**src/rtl/seq_multiplier_hs_if.sv**
```systemverilog
// Operand/product handshake bundle for seq_multiplier_hs.
// The master drives operands and out_ready. The slave (the multiplier) drives in_ready, out_valid, product and busy.
interface seq_multiplier_hs_if #(
   parameter int bitwidthA = 8,
   parameter int bitwidthB = 8
);
   logic                           in_valid;
   logic                           in_ready;
   logic                           signed_mode;
   logic [bitwidthA-1:0]           multiplicand;
   logic [bitwidthB-1:0]           multiplier;
   logic                           out_valid;
   logic                           out_ready;
   logic [bitwidthA+bitwidthB-1:0] product;
   logic                           busy;

   modport master (
      output in_valid, signed_mode, multiplicand, multiplier, out_ready,
      input  in_ready, out_valid, product, busy
   );

   modport slave (
      input  in_valid, signed_mode, multiplicand, multiplier, out_ready,
      output in_ready, out_valid, product, busy
   );
endinterface

```
**src/rtl/seq_multiplier_hs.sv**
```systemverilog
// Iterative shift-add multiplier with valid/ready handshakes and a signed/unsigned mode.
// Optional macro SEQ_MULT_EARLY_TERM_EN stops iterating once the remaining multiplier bits are zero.
module seq_multiplier_hs #(
   parameter int bitwidthA = 8,
   parameter int bitwidthB = 8,
   parameter int CNT_W     = $clog2(bitwidthB + 1)
) (
   input  logic                clock,
   input  logic                reset,
   seq_multiplier_hs_if.slave  bus
);
   localparam int PW = bitwidthA + bitwidthB;

   typedef enum logic [1:0] {IDLE, RUN, DONE} state_t;

   state_t               state_q, state_d;
   logic [bitwidthA-1:0] a_mag_q, a_mag_d;
   logic [bitwidthB-1:0] b_mag_q, b_mag_d;
   logic                 neg_q, neg_d;
   logic [PW-1:0]        acc_q, acc_d;
   logic [PW-1:0]        product_q, product_d;
   logic [CNT_W-1:0]     cnt_q, cnt_d;

   logic [PW-1:0]        a_shift;
   logic [bitwidthB-1:0] bit_mask;
   logic                 b_bit;
   logic                 last_iter;

   // The most negative value negates to 2^(w-1), which still fits as an unsigned w-bit magnitude.
   function automatic logic [bitwidthA-1:0] mag_a(input logic [bitwidthA-1:0] v, input logic s);
      logic signed [bitwidthA-1:0] sv;
      sv = $signed(v);
      mag_a = (s && v[bitwidthA-1]) ? $unsigned(-sv) : v;
   endfunction

   function automatic logic [bitwidthB-1:0] mag_b(input logic [bitwidthB-1:0] v, input logic s);
      logic signed [bitwidthB-1:0] sv;
      sv = $signed(v);
      mag_b = (s && v[bitwidthB-1]) ? $unsigned(-sv) : v;
   endfunction

   function automatic logic [PW-1:0] apply_sign(input logic [PW-1:0] m, input logic n);
      logic signed [PW-1:0] sm;
      sm = $signed(m);
      apply_sign = n ? $unsigned(-sm) : m;
   endfunction

   assign a_shift  = PW'(a_mag_q) << cnt_q;
   assign bit_mask = bitwidthB'(1) << cnt_q;
   assign b_bit    = |(b_mag_q & bit_mask);

`ifdef SEQ_MULT_EARLY_TERM_EN
   logic b_rem_zero;
   assign b_rem_zero = ((b_mag_q >> cnt_q) == '0);
   // Bit 0 is always visited, so a zero multiplier still spends two cycles before DONE.
   assign last_iter  = (cnt_q == CNT_W'(bitwidthB)) || ((cnt_q != '0) && b_rem_zero);
`else
   assign last_iter  = (cnt_q == CNT_W'(bitwidthB));
`endif

   always_comb begin
      state_d   = state_q;
      a_mag_d   = a_mag_q;
      b_mag_d   = b_mag_q;
      neg_d     = neg_q;
      acc_d     = acc_q;
      cnt_d     = cnt_q;
      product_d = product_q;
      case (state_q)
         IDLE: begin
            if (bus.in_valid) begin
               a_mag_d = mag_a(bus.multiplicand, bus.signed_mode);
               b_mag_d = mag_b(bus.multiplier, bus.signed_mode);
               neg_d   = bus.signed_mode &
                         (bus.multiplicand[bitwidthA-1] ^ bus.multiplier[bitwidthB-1]);
               acc_d   = '0;
               cnt_d   = '0;
               state_d = RUN;
            end
         end
         RUN: begin
            if (last_iter) begin
               product_d = apply_sign(acc_q, neg_q);
               state_d   = DONE;
            end else begin
               if (b_bit) acc_d = acc_q + a_shift;
               cnt_d = cnt_q + CNT_W'(1);
            end
         end
         DONE: begin
            if (bus.out_ready) state_d = IDLE;
         end
         default: state_d = IDLE;
      endcase
   end

   always_ff @(posedge clock) begin
      if (reset) begin
         state_q   <= IDLE;
         a_mag_q   <= '0;
         b_mag_q   <= '0;
         neg_q     <= 1'b0;
         acc_q     <= '0;
         cnt_q     <= '0;
         product_q <= '0;
      end else begin
         state_q   <= state_d;
         a_mag_q   <= a_mag_d;
         b_mag_q   <= b_mag_d;
         neg_q     <= neg_d;
         acc_q     <= acc_d;
         cnt_q     <= cnt_d;
         product_q <= product_d;
      end
   end

   assign bus.in_ready  = (state_q == IDLE);
   assign bus.out_valid = (state_q == DONE);
   assign bus.busy      = (state_q != IDLE);
   assign bus.product   = product_q;
endmodule
```
**src/flat_wrapper.sv**
```systemverilog
// flat-port wrapper written by rule: the top's interface ports become plain ports
module seq_multiplier_hs_flat 
#(
   parameter int bitwidthA = 8,
   parameter int bitwidthB = 8,
   parameter int CNT_W     = $clog2(bitwidthB + 1)
)
  (clock, reset, bus_in_valid, bus_signed_mode, bus_multiplicand, bus_multiplier, bus_out_ready, bus_in_ready, bus_out_valid, bus_product, bus_busy);
  seq_multiplier_hs_if #(.bitwidthA(bitwidthA), .bitwidthB(bitwidthB)) bus_i ();
  input  logic clock;
  input  logic reset;
  input wire logic [$bits(bus_i.in_valid)-1:0] bus_in_valid;
  input wire logic [$bits(bus_i.signed_mode)-1:0] bus_signed_mode;
  input wire logic [$bits(bus_i.multiplicand)-1:0] bus_multiplicand;
  input wire logic [$bits(bus_i.multiplier)-1:0] bus_multiplier;
  input wire logic [$bits(bus_i.out_ready)-1:0] bus_out_ready;
  output wire logic [$bits(bus_i.in_ready)-1:0] bus_in_ready;
  output wire logic [$bits(bus_i.out_valid)-1:0] bus_out_valid;
  output wire logic [$bits(bus_i.product)-1:0] bus_product;
  output wire logic [$bits(bus_i.busy)-1:0] bus_busy;
  assign bus_i.in_valid = bus_in_valid;
  assign bus_i.signed_mode = bus_signed_mode;
  assign bus_i.multiplicand = bus_multiplicand;
  assign bus_i.multiplier = bus_multiplier;
  assign bus_i.out_ready = bus_out_ready;
  assign bus_in_ready = bus_i.in_ready;
  assign bus_out_valid = bus_i.out_valid;
  assign bus_product = bus_i.product;
  assign bus_busy = bus_i.busy;
  seq_multiplier_hs #(.bitwidthA(bitwidthA), .bitwidthB(bitwidthB), .CNT_W(CNT_W)) u_core (.clock(clock), .reset(reset), .bus(bus_i));
endmodule
```
**config.mk**
```make
export PLATFORM = asap7
export DESIGN_NAME = seq_multiplier_hs_flat
export DESIGN_NICKNAME = d
export VERILOG_FILES = /design/src/rtl/seq_multiplier_hs_if.sv /design/src/rtl/seq_multiplier_hs.sv /design/src/flat_wrapper.sv
export SDC_FILE = /design/constraint.sdc
export NUM_CORES = 1
export LEC_CHECK = 0
export ABC_AREA = 1
export BUFFER_PORTS_ARGS = -buffer_cell BUFx2_ASAP7_75t_R
export CORE_ASPECT_RATIO = 2
export CORE_UTILIZATION = 60
export CORNER = TC
export DETAILED_ROUTE_END_ITERATION = 6
export PLACE_DENSITY = 0.81
export SETUP_SLACK_MARGIN = 5.0
export SLEW_MARGIN = 10
export SYNTH_ARGS = -nofsm -noshare
export SYNTH_HDL_FRONTEND = slang
export SYNTH_SLANG_ARGS = --single-unit
```
**constraint.sdc**
```tcl
# times in ps, capacitances in fF
create_clock -name clock -period 645 [get_ports clock]
set_clock_uncertainty 15 [all_clocks]
set_input_delay 129 -clock clock [delete_from_list [all_inputs] [get_ports clock]]
set_output_delay 129 -clock clock [all_outputs]
set_load 10 [all_outputs]
```
==> summary by stage <==
Drt
The residual antenna-violating net count after detailed routing is 0. The final route contains between 5k and 6k vias. The via density per instance is about 6.5.

The number of design rule violations left after detail routing is 0. The routed wire length is between 1000 and 1500 µm. The first routing iteration left 80 violations. Dividing the detail-routed wire length by the instance count gives approximately 1.8 µm. The number of detailed-route iterations in the first pass is 4.

Floorplan
The number of ports placed on the die boundary is 40. The initial standard-cell utilization of the core is between 60% and 70%. The height of the die is 17.7 µm. The core box area is 120 µm².

The cell row count is 57. The die width is ~10 µm. The die covers ~170 µm².

Clocking
The TritonCTS clock tree is built. Clock tree synthesis found a total of 55 sinks. The clock tree root buffer cell is BUFx4.

Counting the buffers created by CTS gives 5. Buffers added to address setup during post-CTS repair amount to 0. Clock-pin slew was measured on the worst setup and hold paths at 32 ps. The insertion delay to the later sink of the worst-skew pair is 64 ps. The H-tree level count is 2. In this run, post-CTS hold repair placed 0 buffers. Once the clock tree was built, the resizer swapped 0 gates to a different size. The clock passes through at most 2 buffers.

Global routing
The overall global routing resource usage is between 10% and 20%. The number of global-route vias before repair is approximately 5.2k. Summed over all layers, the global routing overflow is 0. The first global-routing pass estimated 2340 µm of wire. The maximum number of pins on one net before global-route repair is 34.

STA
At the pin with the least slew margin, the transition time is ~230 ps. The smallest clock period supported by the final layout is computed as 498 ps. On the final layout, the worst hold slack is roughly 49 ps. The worst path uses 77.3% of the clock period. The number of max-slew violations in the final report came to 0. The headroom to the max-slew limit is about 29%.

The final count of negative-setup-slack endpoints is 0. Setup repair after global routing left no endpoint under its margin. The total negative slack for setup checks is 0 ps. The number of endpoints with negative hold slack in the final report is 0.

Static timing analysis puts the maximum clock frequency at between 2000 and 2500 MHz.

Flow run
The reported max-cap violation count is 0.

Critical path
STA classifies the critical path startpoint as a register. The arrival time reported for the critical path endpoint is around 540 ps. Along the worst path, the maximum fanout reaches 12.

Tracing the worst setup path back leads to its startpoint at u_core.cnt_q[2]$_SDFFE_PP0P_. The startpoint identified for the worst register-to-register timing path is u_core.cnt_q[2]$_SDFFE_PP0P_. The capturing instance or port of the critical path is u_core.acc_q[14]$_SDFFE_PP0P_. Data on the critical path is required at its endpoint by 687 ps. The worst setup slack for register-to-register paths is 147 ps. The end of the worst register-to-register path is u_core.acc_q[14]$_SDFFE_PP0P_. The type of destination of the critical path is a register.

The worst register-to-register path has a depth of 10. The critical path is of the reg2reg type.

Power and ir drop
The power density over the cells is 3280 nW/µm². The total chip power is between 0.0002 and 0.0003 W. The standby leakage power is about 74 nW. The largest voltage drop on the vdd net is approximately 1.5 mV.

Status
The run finished with clean final reports.

Yosys
The number of standard cells after synthesis is roughly 650. The cell area after synthesis is 73.6 µm². Counting flops and latches in the post-synthesis netlist gives 55. The number of nets produced by synthesis is approximately 670. The synthesis warning total is 1.

The number of library cell types mapped by synthesis is 37. Sequential elements use between 20% and 30% of the synthesized area. The top flip-flop cell by instance count after synthesis is DFFHQNx1. The post-synthesis area per instance is around 0.11 µm². The share of flip-flops with an asynchronous set or reset after synthesis is 0%.

Finish
At the end of the flow, the number of nets in the layout was 700. In the layout the commonest cells are INVx1, AOI21x1, NAND2x1, NOR2x1, DFFHQNx1. The most common library cell in the layout ignoring fill and taps is INVx1. From synthesis to final layout, the design area changed by 7.93%. The finished layout holds 794 standard cells, fillers aside. The share of cells above drive strength 1 is between 20 and 30%.

The number of antenna diodes in the final layout is 0. The number of fill cells in the layout is slightly below 700.

Worst hold path
The tightest min-delay check is of the reg2reg type. The instance count along the most critical hold path is 2.

Placement
The count of input and output buffers is 39. The global placement routability congestion is 0.583. The placed cell count is 786. After legalization and detailed placement, the total HPWL measured roughly 1300 µm.
[kinds of logic (layout without fill, tap and decap cells)]
group	after synthesis	in the layout	synth area share (%)
buffers and inverters	128	157	9.61
flip-flops	55	55	21.8
AND/OR/NAND/NOR	210	210	27.4
AO/OA/AOI/OAI	212	212	31.2
XOR/XNOR	43	43	9.43
adder cells (fa/ha/maj)	3	3	0.535
[cell usage after synthesis (2+ instances only)]
| cell type | n | area share, % |
|---|---|---|
| INVx1 | 96 | 5.7 |
| AOI21x1 | 67 | 11 |
| NAND2x1 | 64 | 7.6 |
| NOR2x1 | 62 | 7.4 |
| DFFHQNx1 | 55 | 22 |
| OAI21x1 | 52 | 8.2 |
| OA21x2 | 47 | 6.5 |
| AO21x1 | 37 | 4.4 |
| XOR2x2 | 36 | 7.8 |
| AND2x2 | 20 | 2.4 |
| AND3x1 | 19 | 2.3 |
| BUFx2 | 16 | 1.6 |
| OR3x1 | 9 | 1.1 |
| NAND2x2 | 7 | 1.4 |
| NAND3x1 | 7 | 1.5 |
| INVx2 | 6 | 0.48 |
| NOR2x2 | 6 | 1.2 |
| NOR3x1 | 5 | 1.1 |
| OR2x2 | 5 | 0.59 |
| OA211x2 | 4 | 0.63 |
| XNOR2x2 | 4 | 0.87 |
| BUFx3 | 3 | 0.36 |
| MAJx2 | 3 | 0.53 |
| XOR2x1 | 3 | 0.71 |
| AND5x1 | 2 | 0.32 |
| AO21x2 | 2 | 0.28 |
| BUFx12f | 2 | 0.71 |
| BUFx6f | 2 | 0.40 |
| OR5x1 | 2 | 0.32 |
[flip-flops by register name, indices dropped and copies added (netlist names)]
signal,flops
u_core.a_mag_q,8
u_core.acc_q,16
u_core.b_mag_q,8
u_core.bus.product,16
u_core.cnt_q,4
u_core.neg_q,1
u_core.state_q,2
[per-layer routing]
layer	wire length, µm	global-route usage [%]	part of all wire, %
M2	379	14.6	26
M3	941	29.5	65
M4	52	1.95	3.6
M5	68	3.70	4.7
M6	0	0	0
M7	0	0	0
[area by class of cell]
cell class	count	area [µm²]	area share, %
flip-flops and latches	55	16.0	20.2
clock inverters	1	0.350	0.441
multi-input cells	468	50.5	63.6
repair buffers	45	3.37	4.24
inverters	104	4.71	5.93
well taps	114	3.32	4.19
clock buffers	7	1.15	1.45
[worst max-delay path, stage by stage, from the launching register on]
cell,delay [ps]
DFFHQNx1,106
INVx1,23
BUFx3,37
NOR2x1,31
AO21x1,38
AND2x2,30
OR4x1,48
NAND2x1,37
INVx1,74
NAND2x1,33
AOI21x1,16
[how the worst min path moves through the flow]
| stage | start | end |
|---|---|---|
| 2_1_floorplan | u_core.b_mag_q[3]$_SDFFE_PP0P_ | u_core.b_mag_q[3]$_SDFFE_PP0P_ |
| 3_3_place_gp | u_core.b_mag_q[1]$_SDFFE_PP0P_ | u_core.b_mag_q[1]$_SDFFE_PP0P_ |
| 3_5_place_dp | u_core.b_mag_q[3]$_SDFFE_PP0P_ | u_core.b_mag_q[3]$_SDFFE_PP0P_ |
| 4_1_cts | u_core.b_mag_q[3]$_SDFFE_PP0P_ | u_core.b_mag_q[3]$_SDFFE_PP0P_ |
| 5_1_grt | u_core.b_mag_q[3]$_SDFFE_PP0P_ | u_core.b_mag_q[3]$_SDFFE_PP0P_ |
| 6_report | u_core.b_mag_q[7]$_SDFFE_PP0P_ | u_core.b_mag_q[7]$_SDFFE_PP0P_ |
[stage by stage]
stage               util, %  area, µm²  setup slack [ps]
floorplan                 -       73.6               213
detailed placement     65.1       77.9               138
global route           66.4       79.4               131
finish                 66.4       79.4               147
global placement       65.1       77.9               146
CTS                    66.4       79.4               151
[power by group]
part           switching (W)  internal [W]  total (W)
Combinational      0.0000460     0.0000293  0.0000753
Clock              0.0000358     0.0000375  0.0000733
Sequential        0.00000523      0.000106   0.000112
Power figures use the tool's default switching activity.
